[src/rtl/freq_div_pkg.sv]
// Shared constants for dividers running off the 50 MHz board clock.
// Divisor values count half-periods of the output square wave.
package freq_div_pkg;

   localparam int unsigned F_SYS_HZ  = 50_000_000;
   localparam int unsigned DIV_1HZ   = 25_000_000;
   localparam int unsigned DIV_10KHZ = 2_500;
   localparam int unsigned DIV_1KHZ  = 25_000;
   localparam int          DEF_DIV_W = 32;

   function automatic int unsigned half_period_div(input int unsigned hz);
      return F_SYS_HZ / (2 * hz);
   endfunction

endpackage

[src/rtl/clk_div_channel.sv]
// One divider channel: half-period counter, active/shadow divisor pair,
// registered square wave and toggle strobe.
module clk_div_channel
   import freq_div_pkg::*;
#(
   parameter int               DIV_W    = DEF_DIV_W,
   parameter logic [DIV_W-1:0] INIT_DIV = DIV_W'(1)
) (
   input  logic             clk,
   input  logic             rst_n,
   input  logic             en,
   input  logic             sync_clr,
   input  logic             wr,
   input  logic [DIV_W-1:0] wr_data,
   output logic             clk_out,
   output logic             tick,
   output logic             pend
);

   logic [DIV_W-1:0] cnt;
   logic [DIV_W-1:0] div_act;
   logic [DIV_W-1:0] div_shd;
   logic [DIV_W-1:0] last;
   logic             at_wrap;
   logic             overrun;

   assign last    = div_act - DIV_W'(1);
   assign at_wrap = (cnt == last);
   // A cold load below the held count leaves cnt past the end; recover silently.
   assign overrun = (cnt > last);

   always_ff @(posedge clk or negedge rst_n) begin
      if (!rst_n) begin
         cnt     <= '0;
         clk_out <= 1'b0;
         tick    <= 1'b0;
         pend    <= 1'b0;
         div_act <= INIT_DIV;
         div_shd <= INIT_DIV;
      end else if (sync_clr) begin
         cnt     <= '0;
         clk_out <= 1'b0;
         tick    <= 1'b0;
         pend    <= 1'b0;
         if (wr) begin
            div_act <= wr_data;
            div_shd <= wr_data;
         end else begin
            div_act <= div_shd;
         end
      end else if (!en) begin
         tick <= 1'b0;
         if (wr) begin
            div_act <= wr_data;
            div_shd <= wr_data;
            pend    <= 1'b0;
         end
      end else if (overrun) begin
         cnt  <= '0;
         tick <= 1'b0;
         if (wr) begin
            div_shd <= wr_data;
            pend    <= 1'b1;
         end
      end else if (at_wrap) begin
         cnt     <= '0;
         clk_out <= ~clk_out;
         tick    <= 1'b1;
         pend    <= 1'b0;
         // A write landing on the wrap takes effect right here.
         if (wr) begin
            div_act <= wr_data;
            div_shd <= wr_data;
         end else begin
            div_act <= div_shd;
         end
      end else begin
         cnt  <= cnt + DIV_W'(1);
         tick <= 1'b0;
         if (wr) begin
            div_shd <= wr_data;
            pend    <= 1'b1;
         end
      end
   end

endmodule

[src/rtl/param_clk_divider.sv]
// Multi-channel runtime-programmable clock divider: write decode, error
// strobe and one clk_div_channel per output.
module param_clk_divider
   import freq_div_pkg::*;
#(
   parameter int                  CH        = 2,
   parameter int                  DIV_W     = DEF_DIV_W,
   parameter logic [CH*DIV_W-1:0] INIT_DIVS = {32'(DIV_10KHZ), 32'(DIV_1HZ)},
   parameter int                  SEL_W     = (CH > 1) ? $clog2(CH) : 1
) (
   input  logic             clk_50MHz,
   input  logic             reset,
   input  logic [CH-1:0]    en,
   input  logic             sync_clr,
   input  logic             div_wr,
   input  logic [SEL_W-1:0] div_sel,
   input  logic [DIV_W-1:0] div_data,
   output logic [CH-1:0]    clk_out,
   output logic [CH-1:0]    tick,
   output logic [CH-1:0]    pend,
   output logic             div_err
);

   logic          sel_ok;
   logic          data_ok;
   logic          wr_ok;
   logic [CH-1:0] ch_wr;

   assign sel_ok  = ({1'b0, div_sel} < (SEL_W + 1)'(CH));
   assign data_ok = (div_data != '0);
   assign wr_ok   = div_wr && sel_ok && data_ok;

   always_ff @(posedge clk_50MHz or negedge reset) begin
      if (!reset) begin
         div_err <= 1'b0;
      end else begin
         div_err <= div_wr && !(sel_ok && data_ok);
      end
   end

   for (genvar i = 0; i < CH; i++) begin : g_ch
      assign ch_wr[i] = wr_ok && (div_sel == SEL_W'(i));

      clk_div_channel #(
         .DIV_W    (DIV_W),
         .INIT_DIV (INIT_DIVS[i*DIV_W +: DIV_W])
      ) u_ch (
         .clk      (clk_50MHz),
         .rst_n    (reset),
         .en       (en[i]),
         .sync_clr (sync_clr),
         .wr       (ch_wr[i]),
         .wr_data  (div_data),
         .clk_out  (clk_out[i]),
         .tick     (tick[i]),
         .pend     (pend[i])
      );
   end

endmodule
[config.mk]
export PLATFORM = asap7
export DESIGN_NAME = param_clk_divider
export DESIGN_NICKNAME = d
export VERILOG_FILES = /design/src/rtl/freq_div_pkg.sv /design/src/rtl/clk_div_channel.sv /design/src/rtl/param_clk_divider.sv
export SDC_FILE = /design/constraint.sdc
export NUM_CORES = 1
export LEC_CHECK = 0
export ABC_AREA = 1
export BUFFER_PORTS_ARGS = -buffer_cell BUFx3_ASAP7_75t_R
export CORE_UTILIZATION = 35
export CORNER = BC
export DETAILED_ROUTE_END_ITERATION = 7
export PLACE_DENSITY = 0.52
export SLEW_MARGIN = 5
export SYNTH_ARGS = -nofsm -noshare
export SYNTH_HDL_FRONTEND = slang
export SYNTH_HIERARCHICAL = 1
export SYNTH_MINIMUM_KEEP_SIZE = 0
export SYNTH_SLANG_ARGS = --single-unit
export TNS_END_PERCENT = 20
[constraint.sdc]
# times in ps, capacitances in fF
create_clock -name clk_50MHz -period 390 [get_ports clk_50MHz]
set_input_delay 19.5 -clock clk_50MHz [delete_from_list [all_inputs] [get_ports clk_50MHz]]
set_output_delay 19.5 -clock clk_50MHz [all_outputs]
set_load 1 [all_outputs]
==> results_dict.tcl, run 1 <==
set metrics [dict create \
    status "finished, final reports clean" \
    worstPathArrival_ps 435 \
    grt_usage_pct 8.392 \
    wire_per_inst_um 2.208 \
    drive_above_1_share_pct 32.28 \
    tns_ps 0 \
    setup_viol 0 \
    synth_area_um2 238.6 \
    path_buf_inv 3 \
    required_ps 445 \
    numCtsBuffers 17 \
    cp-startpoint "g_ch[1].u_ch/div_act[9]$_DFFE_PN0P_" \
    core.rowCount 96 \
    grt_pass1_wl_um 8361 \
    hpwl_um 3902 \
    synth_seq_cells 199 \
    ios 46 \
    seq_area_um2 75.44 \
    gp_congestion 0.5642 \
    swShare_pct 38.26 \
    clock-sinks 199 \
    p_comb_share_pct 36.2 \
    finalWorstSetupSlack_ps 9.775 \
    chipHeight_um 28.11 \
    die-width_um 28.11 \
    fin_nets 2272 \
    globalRouteOverflowTotal 0 \
    maxSlewViolCount 0 \
    max_freq_mhz 2630 \
    cellInternalPower_mw 1.499 \
    synth.avg_cell_area_um2 0.1325 \
    h-tree-depth 4 \
    cp_cell_sequence "NAND2x2, NOR2x2, NAND2x2, NOR2x2, BUFx6f, NAND3x2, OR2x2, NAND2x1, NOR2x1, NOR2x1, NAND2x1, NOR2x1, NAND2x1, NOR2x2, AOI21x1, BUFx3, NOR2x2, BUFx6f, NAND2x2, NAND2x1" \
    hold_viol 0 \
    pre_cts_ws_ps 2.725 \
    synth.largest_area_cell "DFFASRHQNx1" \
    maxCapViolCount 0 \
    finalNonFillerCells 2487 \
    crit_path_top_delay_cell "DFFASRHQNx1" \
    finClkSkew_ps 7.842 \
    place_inst 2286 \
    pwr-share-seq_pct 29.8 \
    clock_tree.buffer_depth 2 \
    fin_crit_ps 380.2 \
    cts_tree "built" \
    port-buffer-count 45 \
    ant_nets 0 \
    drcViolationCount 0 \
    syn_inst 1801 \
    start_util_pct 35.30 \
    leakage_nw 161.2 \
    cp-end-kind "flop" \
    clk_latency_ps 65 \
    die-area_um2 790.2 \
    ys_types 39 \
    grt_pass1_vias 15080 \
    placed_area_um2 259.3 \
    cts-root-buf "BUFx8" \
    synth_top_area_share_pct 31.61 \
    clockPowerShare_pct 34.0 \
    yosysWarnings 34 \
    rsz0062_at_grt "true" \
    ir_worst_vdd_mv 4.920 \
    multiInputGateArea_um2 151.6 \
    reg2reg_from "g_ch[1].u_ch/div_act[9]$_DFFE_PN0P_" \
    start_kind "flop" \
    via_per_inst 6.642 \
    syn_to_final_growth_pct 19.15 \
    total_power_mw 2.428 \
    worstHoldStart "div_data[31]" \
    switchingPower_mw 0.9291 \
    final_common_cell "NAND2x1" \
    core-area_um2 676.0 \
    critPathKind "flop to flop" \
    yosysSeqAreaShare_pct 31.61 \
    path_clk_slew_ps 12 \
    holdCritPathClass "input pin to flop" \
    cpPeakStageDelay_ps 54 \
    final.period_utilization_pct 97.49 \
    mostFrequentLayoutCells "NAND2x1, NOR2x1, DFFASRHQNx1, TIEHIx1, INVx1" \
    synth_area_leaders "DFFASRHQNx1, NAND2x1, NOR2x1" \
    fin_area_um2 284.3 \
    wl_um 5492 \
    path_delay_family "simple AND/OR/NAND/NOR gates" \
    power_density_nw_per_um2 8541 \
    num_vias 16520 \
    grt_max_degree 66 \
    n_antenna_cell 0 \
    drt_iter0_markers 273 \
    worstPathMaxFanout 7 \
    r2r_slack_ps 10 \
    tightest_slew_ps 200.8 \
    nFillCells 3507 \
    slew_headroom_pct 37.24 \
    firstDrtPassIters 4 \
]
## registers in the layout (all words and copies together) (netlist names)
| name | count |
|---|---|
| g_ch.u_ch/cnt | 64 |
| g_ch.u_ch/div_shd | 64 |
| g_ch.u_ch/pend | 2 |
| div_err | 1 |
| g_ch.u_ch/div_act | 64 |
| g_ch.u_ch/tick | 2 |
| g_ch.u_ch/clk_out | 2 |
## layout make-up
cell class / instances / area share, %
clock buffers: 20 / 2.036
clock inverters: 12 / 1.000
inverters: 156 / 2.405
multi-input cells: 1368 / 53.33
flip-flops and latches: 199 / 26.53
well taps: 241 / 2.472
tie cells: 199 / 3.062
repair buffers: 292 / 9.159
## repair_timing
action / CTS / global route
hold endpoints to repair: 130 / 1
gates resized for setup: 0 / 35
setup endpoints to repair: 0 / 75
hold buffers: 126 / 1
setup buffers: 0 / 39
## routing by layer
layer,track usage (%),wire length [µm]
M2,20.50,2326
M3,17.41,2813
M4,1.462,286
M5,1.381,66
M6,0,0
M7,0,0
## power groups by stage
stage	sequential, mW	combinational [mW]	clock (mW)
2_1_floorplan	0.742	0.659	0
3_3_place_gp	0.736	0.798	0
3_5_place_dp	0.737	0.801	0
4_1_cts	0.724	0.843	0.840
5_1_grt	0.727	0.920	0.864
6_report	0.723	0.879	0.827
## kinds of logic (layout without fill, tap and decap cells)
kind of cell / count (synthesis) / after routing / synth area share [%]
buf+inv: 231 / 480 / 5.982
xor+xnor: 92 / 92 / 6.202
fa+ha+maj: 11 / 11 / 0.6049
flops: 199 / 199 / 31.61
other cells: 3 / 199 / 0.05499
compound gates: 414 / 414 / 18.14
simple gates: 851 / 851 / 37.40
## cell usage after synthesis
library cell and count:
OA22x2 3, OAI22x1 4, AO22x1 2, AND2x4 1, TIEHIx1 3, BUFx4 1
XOR2x2 83, AO21x1 153, OR3x1 2, XNOR2x2 6, NOR3x2 20, MAJx2 11
OR4x1 7, BUFx4f 2, AOI21x1 69, OR5x1 3, OR2x2 12, AND3x1 29
NAND2x1 279, INVx1 156, XOR2x1 3, DFFASRHQNx1 199, NAND2x2 20, AND4x1 5
AOI22x1 1, BUFx12f 8, NOR3x1 37, OA21x2 59, BUFx6f 2, NOR2x1 238
AOI211x1 1, BUFx5 2, NOR2x2 42, BUFx3 8, NAND3x1 42, NAND3x2 5
OAI21x1 122, BUFx2 52, AND2x2 109
## through the flow
stage | hold WS (ps) | util (%)
2_1_floorplan | -6.292 | -
3_3_place_gp | 33.02 | 38.36
3_5_place_dp | 33.69 | 38.36
4_1_cts | 0.1972 | 40.99
5_1_grt | 0.3030 | 42.05
6_report | 4.288 | 42.05
## worst reg2reg max path, stage delays in order (launching register included)
cell and delay (ps):
DFFASRHQNx1 54, NAND2x2 21, NOR2x2 16, NAND2x2 16, NOR2x2 21, BUFx6f 22, NAND3x2 12, OR2x2 21
NAND2x1 8, NOR2x1 13, NOR2x1 11, NAND2x1 11, NOR2x1 12, NAND2x1 16, NOR2x2 16, AOI21x1 22
BUFx3 20, NOR2x2 12, BUFx6f 22, NAND2x2 22, NAND2x1 7
## path summary, 6_finish.rpt
path | end | depth (start not counted)
worst min-delay path | g_ch[1].u_ch/div_shd[31]$_DFF_PN0_ | 4
worst min register to register | g_ch[0].u_ch/clk_out$_DFFE_PN0P_ | 2
max in group asynchronous | g_ch[0].u_ch/div_shd[14]$_DFF_PN1_ | 4
worst max-delay path | g_ch[1].u_ch/div_act[15]$_DFFE_PN0P_ | 20
worst max register to register | g_ch[1].u_ch/div_act[15]$_DFFE_PN0P_ | 20
min in group asynchronous | g_ch[0].u_ch/cnt[3]$_DFFE_PN0P_ | 4
(Power assumes the default switching activity.)
==> inputs of run 2 (changes only) <==
--- a/config.mk
+++ b/config.mk
@@ -7,9 +7,11 @@
 export LEC_CHECK = 0
 export ABC_AREA = 1
 export BUFFER_PORTS_ARGS = -buffer_cell BUFx3_ASAP7_75t_R
+export CAP_MARGIN = 5
 export CORE_UTILIZATION = 35
 export CORNER = BC
 export DETAILED_ROUTE_END_ITERATION = 7
+export GPL_TIMING_DRIVEN = 0
 export PLACE_DENSITY = 0.52
 export SLEW_MARGIN = 5
 export SYNTH_ARGS = -nofsm -noshare
==> run 2 against run 1 <==
Compared with the run above: clock-buffer cell count down 1; final area shrank 0.53%; highest routed layer unchanged; largest power group unchanged; critical endpoint is now g_ch[0].u_ch/div_act[14]$_DFFE_PN1P_; die area is the same.
==> results_dict.tcl, run 2 (synthesis results as in run 1) <==
set metrics [dict create \
    drt_iter0_markers 243 \
    globalRouteOverflowTotal 0 \
    cp-end-kind "flop" \
    reg2reg_from "g_ch[0].u_ch/div_act[12]$_DFFE_PN1P_" \
    hold_viol 0 \
    firstDrtPassIters 4 \
    hpwl_um 4230 \
    fin_nets 2287 \
    ant_nets 0 \
    worstHoldStart "sync_clr" \
    finClkSkew_ps 7.493 \
    rsz0062_at_grt "true" \
    drive_above_1_share_pct 31.64 \
    final_common_cell "NAND2x1" \
    power_density_nw_per_um2 8556 \
    grt_pass1_vias 15380 \
    wire_per_inst_um 2.309 \
    syn_to_final_growth_pct 18.51 \
    worstPathMaxFanout 10 \
    holdCritPathClass "input pin to flop" \
    multiInputGateArea_um2 149.1 \
    grt_usage_pct 8.867 \
    drcViolationCount 0 \
    die-area_um2 790.2 \
    max_freq_mhz 2626 \
    ios 46 \
    num_vias 16640 \
    final.period_utilization_pct 97.65 \
    grt_pass1_wl_um 8718 \
    tightest_slew_ps 245.0 \
    wl_um 5776 \
    crit_path_top_delay_cell "DFFASRHQNx1" \
    via_per_inst 6.651 \
    core.rowCount 96 \
    critPathKind "flop to flop" \
    port-buffer-count 45 \
    grt_max_degree 71 \
    ir_worst_vdd_mv 6.796 \
    hold-path-endpoint "g_ch[1].u_ch/clk_out$_DFFE_PN0P_" \
    n_antenna_cell 0 \
    whs_path_depth 5 \
    start_util_pct 35.30 \
    slew_headroom_pct 23.43 \
    maxCapViolCount 0 \
    required_ps 438 \
    clk_latency_ps 65 \
    mostFrequentLayoutCells "NAND2x1, NOR2x1, DFFASRHQNx1, TIEHIx1, BUFx2" \
    status "finished, final reports clean" \
    worstPathArrival_ps 429 \
    r2r_slack_ps 9 \
    maxSlewViolCount 0 \
    final_util_pct 41.83 \
    clock_tree.buffer_depth 2 \
    chipHeight_um 28.11 \
    numCtsBuffers 17 \
    top_regs "g_ch.u_ch/cnt x64, g_ch.u_ch/div_act x64, g_ch.u_ch/div_shd x64" \
    setup_viol 0 \
    gp_congestion 0.5588 \
    fin_area_um2 282.8 \
    seq_area_um2 75.44 \
    clock-sinks 199 \
    start_kind "flop" \
    reg2reg_to "g_ch[0].u_ch/div_act[14]$_DFFE_PN1P_" \
    nFillCells 3572 \
    ff2ff_path_depth 17 \
    core-area_um2 676.0 \
    path_clk_slew_ps 14 \
    h-tree-depth 4 \
    leakage_nw 160.1 \
    cts_tree "built" \
    cp_cell_sequence "NAND2x1, NOR2x1, NAND2x1, NOR2x2, BUFx12f, NAND2x2, XOR2x2, XOR2x1, NAND3x1, NOR2x1, NAND2x2, NOR2x2, AOI21x1, BUFx12f, BUFx12f, NOR3x2, NOR2x2" \
    cpPeakStageDelay_ps 57 \
    cts-root-buf "BUFx8" \
    fin_crit_ps 380.8 \
    placed_area_um2 259.1 \
    die-width_um 28.11 \
]
==> run 2: what timing repair did <==
item | in CTS | in global routing
endpoints found under the setup margin | 96 | 110
pin swaps | 5 | 23
setup buffers | 21 | 36
endpoints found under the hold margin | 159 | 0
hold buffers | 125 | 0
gates cloned | 0 | 2
resized for setup | 2 | 16
==> run 2: final cells by class <==
type,count,share of cell area [%]
buffer,75,2.717
clock buffer,19,2.042
clock inverter,12,0.9229
inverter,156,2.418
multi-input combinational,1368,52.74
sequential,199,26.68
tap,241,2.485
tie,199,3.078
timing repair buffer,232,6.924
==> run 2: worst max path at each step <==
stage,start,to,slack (ps)
finish,g_ch[0].u_ch/div_act[12]$_DFFE_PN1P_,g_ch[0].u_ch/div_act[14]$_DFFE_PN1P_,9
global route,g_ch[0].u_ch/div_act[3]$_DFFE_PN0P_,g_ch[0].u_ch/div_act[30]$_DFFE_PN0P_,-2
CTS,g_ch[0].u_ch/div_act[12]$_DFFE_PN1P_,g_ch[0].u_ch/div_act[10]$_DFFE_PN0P_,-0.4
detailed placement,g_ch[1].u_ch/div_act[1]$_DFFE_PN0P_,g_ch[1].u_ch/cnt[11]$_DFFE_PN0P_,-14
global placement,g_ch[0].u_ch/div_act[4]$_DFFE_PN0P_,g_ch[0].u_ch/div_act[11]$_DFFE_PN1P_,-16
floorplan,g_ch[0].u_ch/div_act[0]$_DFFE_PN0P_,g_ch[0].u_ch/div_act[10]$_DFFE_PN0P_,27
==> run 2: power breakdown <==
part / total, mW / switching (mW) / internal, mW
clock: 0.833 / 0.376 / 0.457
sequential: 0.730 / 0.0716 / 0.659
combinational: 0.856 / 0.482 / 0.374
total: 2.42 / 0.930 / 1.49
==> run 2: stage by stage <==
| stage | hold slack, ps | setup TNS (ps) | cells | worst slack, ps | total power [mW] |
|---|---|---|---|---|---|
| finish | 3.357 | 0 | 2501 | 9.171 | 2.419 |
| global route | 0.8179 | -6.835 | 2501 | -1.501 | 2.501 |
| CTS | 0.08082 | -0.3663 | 2463 | -0.3663 | 2.415 |
| detailed placement | 33.21 | -512.6 | 2286 | -14.49 | 1.521 |
| global placement | 33.10 | -518.8 | 2283 | -16.30 | 1.515 |
| floorplan | -6.292 | 0 | 1997 | 27.24 | 1.401 |
==> run 2: worst max-delay path: cells and delay by family, from the launching register on <==
family	cells	cell delay [ps]
simple gates	11	159
buf+inv	3	62
flops	1	57
xor+xnor	2	43
compound gates	1	18
==> run 2: layer usage <==
layer  track usage [%]  up-vias  wire (µm)
M2               21.29     9574       2415
M4               1.394       56        306
M5               1.662        0         87
M1                   -     6449          -
M6                   0        0          0
M3               18.66      556       2966
M7                   0        -          0
==> inputs of run 3 (changes only) <==
--- a/config.mk
+++ b/config.mk
@@ -8,11 +8,12 @@
 export ABC_AREA = 1
 export BUFFER_PORTS_ARGS = -buffer_cell BUFx3_ASAP7_75t_R
 export CAP_MARGIN = 5
-export CORE_UTILIZATION = 35
+export CORE_UTILIZATION = 30
 export CORNER = BC
 export DETAILED_ROUTE_END_ITERATION = 7
 export GPL_TIMING_DRIVEN = 0
-export PLACE_DENSITY = 0.52
+export HOLD_SLACK_MARGIN = 3.0
+export PLACE_DENSITY = 0.47
 export SLEW_MARGIN = 5
 export SYNTH_ARGS = -nofsm -noshare
 export SYNTH_HDL_FRONTEND = slang
==> run 3 against run 2 <==
Compared with the run above: the flow now finishes with violations (negative setup slack); clock-buffer cell count up 2; worst hold slack improved by 3.3 ps; critical path depth is 3 higher; flip-flop and latch count is the same; cell count rose by 3.3%; sequential power increased by 0.7%; clock power grew 4.0%; largest power group unchanged; highest routed layer unchanged.
==> results_dict.tcl, run 3 (synthesis results as in run 1) <==
set metrics [dict create \
    ant_nets 0 \
    final.period_utilization_pct 100.8 \
    port-buffer-count 45 \
    clock_tree.buffer_depth 2 \
    max_freq_mhz 2545 \
    via_per_inst 6.626 \
    reg2reg_from "g_ch[0].u_ch/div_act[8]$_DFFE_PN0P_" \
    cp-end-kind "flop" \
    syn_to_final_growth_pct 21.88 \
    wl_m4_um 318 \
    start_util_pct 30.20 \
    h-tree-depth 4 \
    leakage_nw 167.5 \
    globalRouteOverflowTotal 0 \
    grt_pass1_wl_um 9117 \
    r2r_slack_ps -3 \
    wl_m2_um 2566 \
    required_ps 439 \
    fin_area_um2 290.8 \
    cts_tree "built" \
    pwr-share-seq_pct 29.5 \
    placed_area_um2 259.7 \
    crit_path_top_delay_cell "DFFASRHQNx1" \
    ir_worst_vdd_mv 5.943 \
    path_delay_family "simple AND/OR/NAND/NOR gates" \
    cts-root-buf "BUFx8" \
    holdCritPathClass "input pin to flop" \
    pre_cts_ws_ps -20.33 \
    gp_congestion 0.5628 \
    ff2ff_path_depth 20 \
    fin_crit_ps 393.0 \
    hold-path-endpoint "g_ch[1].u_ch/div_shd[29]$_DFF_PN0_" \
    finalWorstSetupSlack_ps -2.959 \
    grt_usage_pct 8.284 \
    cpMostUsedCell "NOR2x1" \
    die-width_um 30.20 \
    numCtsBuffers 17 \
    grt_pass1_vias 15500 \
    slew_headroom_pct 55.81 \
    wire_per_inst_um 2.401 \
    ios 46 \
    worstPathMaxFanout 7 \
    drt_iter0_markers 246 \
    tightest_slew_ps 141.4 \
    cpPeakStageDelay_ps 53 \
    setup_viol 22 \
    worstPathArrival_ps 442 \
    mostFrequentLayoutCells "NAND2x1, NOR2x1, DFFASRHQNx1, TIEHIx1, BUFx2" \
    core.rowCount 104 \
    maxSlewViolCount 0 \
    die-area_um2 912.2 \
    path_clk_slew_ps 13 \
    clockPowerShare_pct 34.7 \
    cellInternalPower_mw 1.541 \
    grt_max_degree 76 \
    holdWs_ps 6.619 \
    wl_um 6201 \
    status "finished with violations" \
    top_regs "g_ch.u_ch/cnt x64, g_ch.u_ch/div_act x64, g_ch.u_ch/div_shd x64" \
    failed_checks "negative setup slack" \
    whs_path_depth 4 \
    maxCapViolCount 0 \
    worstHoldStart "div_data[29]" \
    cp_cell_sequence "NAND2x1, NOR2x1, BUFx3, NAND2x1, NOR2x2, BUFx3, XOR2x2, OR2x2, NAND2x1, NOR2x1, INVx1, NOR2x1, NAND3x1, NOR2x1, AOI21x1, BUFx12, BUFx12f, BUFx6f, NOR3x2, NOR2x2" \
    critPathKind "flop to flop" \
    fin_nets 2348 \
    hpwl_um 4394 \
    reg2reg_to "g_ch[0].u_ch/div_act[31]$_DFFE_PN0P_" \
    clock-sinks 199 \
    hold_viol 0 \
    firstDrtPassIters 3 \
    wl_m3_um 3222 \
    drive_above_1_share_pct 33.98 \
    core-area_um2 790.0 \
    n_antenna_cell 0 \
    path_buf_inv 6 \
    final_common_cell "NAND2x1" \
    switchingPower_mw 0.9528 \
    swShare_pct 38.21 \
    clk_latency_ps 66 \
    start_kind "flop" \
    drcViolationCount 0 \
    num_vias 17120 \
    power_density_nw_per_um2 8575 \
    chipHeight_um 30.20 \
    rsz0062_at_grt "true" \
    finClkSkew_ps 9.402 \
    p_comb_share_pct 35.8 \
]
==> run 3: stage by stage <==
| step | utilization (%) | setup TNS [ps] | power (mW) | instances |
|---|---|---|---|---|
| 6_report | 36.81 | -33.86 | 2.494 | 2583 |
| 3_3_place_gp | 32.75 | -956.7 | 1.521 | 2303 |
| 3_5_place_dp | 32.88 | -964.7 | 1.526 | 2306 |
| 5_1_grt | 36.81 | -521.9 | 2.574 | 2583 |
| 2_1_floorplan | - | 0 | 1.401 | 1997 |
| 4_1_cts | 35.60 | 0 | 2.464 | 2502 |
==> run 3: worst max-delay path by stage <==
stage	slack (ps)	depth (start not counted)	from	to
6_report	-3	20	g_ch[0].u_ch/div_act[8]$_DFFE_PN0P_	g_ch[0].u_ch/div_act[31]$_DFFE_PN0P_
2_1_floorplan	27	17	g_ch[0].u_ch/div_act[0]$_DFFE_PN0P_	g_ch[0].u_ch/div_act[10]$_DFFE_PN0P_
3_5_place_dp	-20	17	g_ch[0].u_ch/div_act[4]$_DFFE_PN0P_	g_ch[0].u_ch/div_act[12]$_DFFE_PN1P_
3_3_place_gp	-22	17	g_ch[0].u_ch/div_act[4]$_DFFE_PN0P_	g_ch[0].u_ch/div_act[12]$_DFFE_PN1P_
5_1_grt	-15	20	g_ch[0].u_ch/div_act[3]$_DFFE_PN0P_	g_ch[0].u_ch/div_act[28]$_DFFE_PN0P_
4_1_cts	0.3	17	g_ch[1].u_ch/div_act[11]$_DFFE_PN1P_	g_ch[1].u_ch/cnt[17]$_DFFE_PN0P_
==> run 3: power by group through the flow <==
stage / registers, mW / logic [mW] / clock network, mW
final: 0.735 / 0.893 / 0.866
after detailed placement: 0.761 / 0.765 / 0
after global placement: 0.765 / 0.757 / 0
after CTS: 0.738 / 0.848 / 0.878
after floorplan: 0.742 / 0.659 / 0
after global routing: 0.740 / 0.932 / 0.902
==> run 3: metal layers <==
layer / track usage [%] / share of wire (%) / up-vias
M1: - / - / 6569
M5: 1.416 / 1.5 / 0
M7: 0 / 0 / -
M6: 0 / 0 / 0
M2: 19.60 / 41 / 9870
M3: 17.70 / 52 / 604
M4: 1.293 / 5.1 / 73
==> run 3: area by class of cell <==
cell class | count | area, µm²
fill | 3836 | 499.2
multi-input combinational | 1368 | 150.0
sequential | 199 | 75.44
timing repair buffer | 293 | 25.68
tie | 199 | 8.704
tap | 261 | 7.611
buffer | 75 | 7.567
inverter | 156 | 6.823
clock buffer | 21 | 6.182
clock inverter | 11 | 2.799
==> run 3: worst register-to-register path, stage by stage, from the launching register on <==
cell and delay [ps]:
DFFASRHQNx1 53, NAND2x1 21, NOR2x1 16, BUFx3 18, NAND2x1 16, NOR2x2 16
BUFx3 17, XOR2x2 20, OR2x2 19, NAND2x1 11, NOR2x1 11, INVx1 9
NOR2x1 14, NAND3x1 18, NOR2x1 15, AOI21x1 18, BUFx12 24, BUFx12f 16
BUFx6f 24, NOR3x2 13, NOR2x2 9
==> run 3: what timing repair did <==
item	4_1_cts	5_1_grt
hold buffers	136	1
hold endpoints to repair	145	1
cloned	0	5
setup endpoints to repair	111	110
pin swaps	9	61
gates resized for setup	4	37
setup buffers	28	75
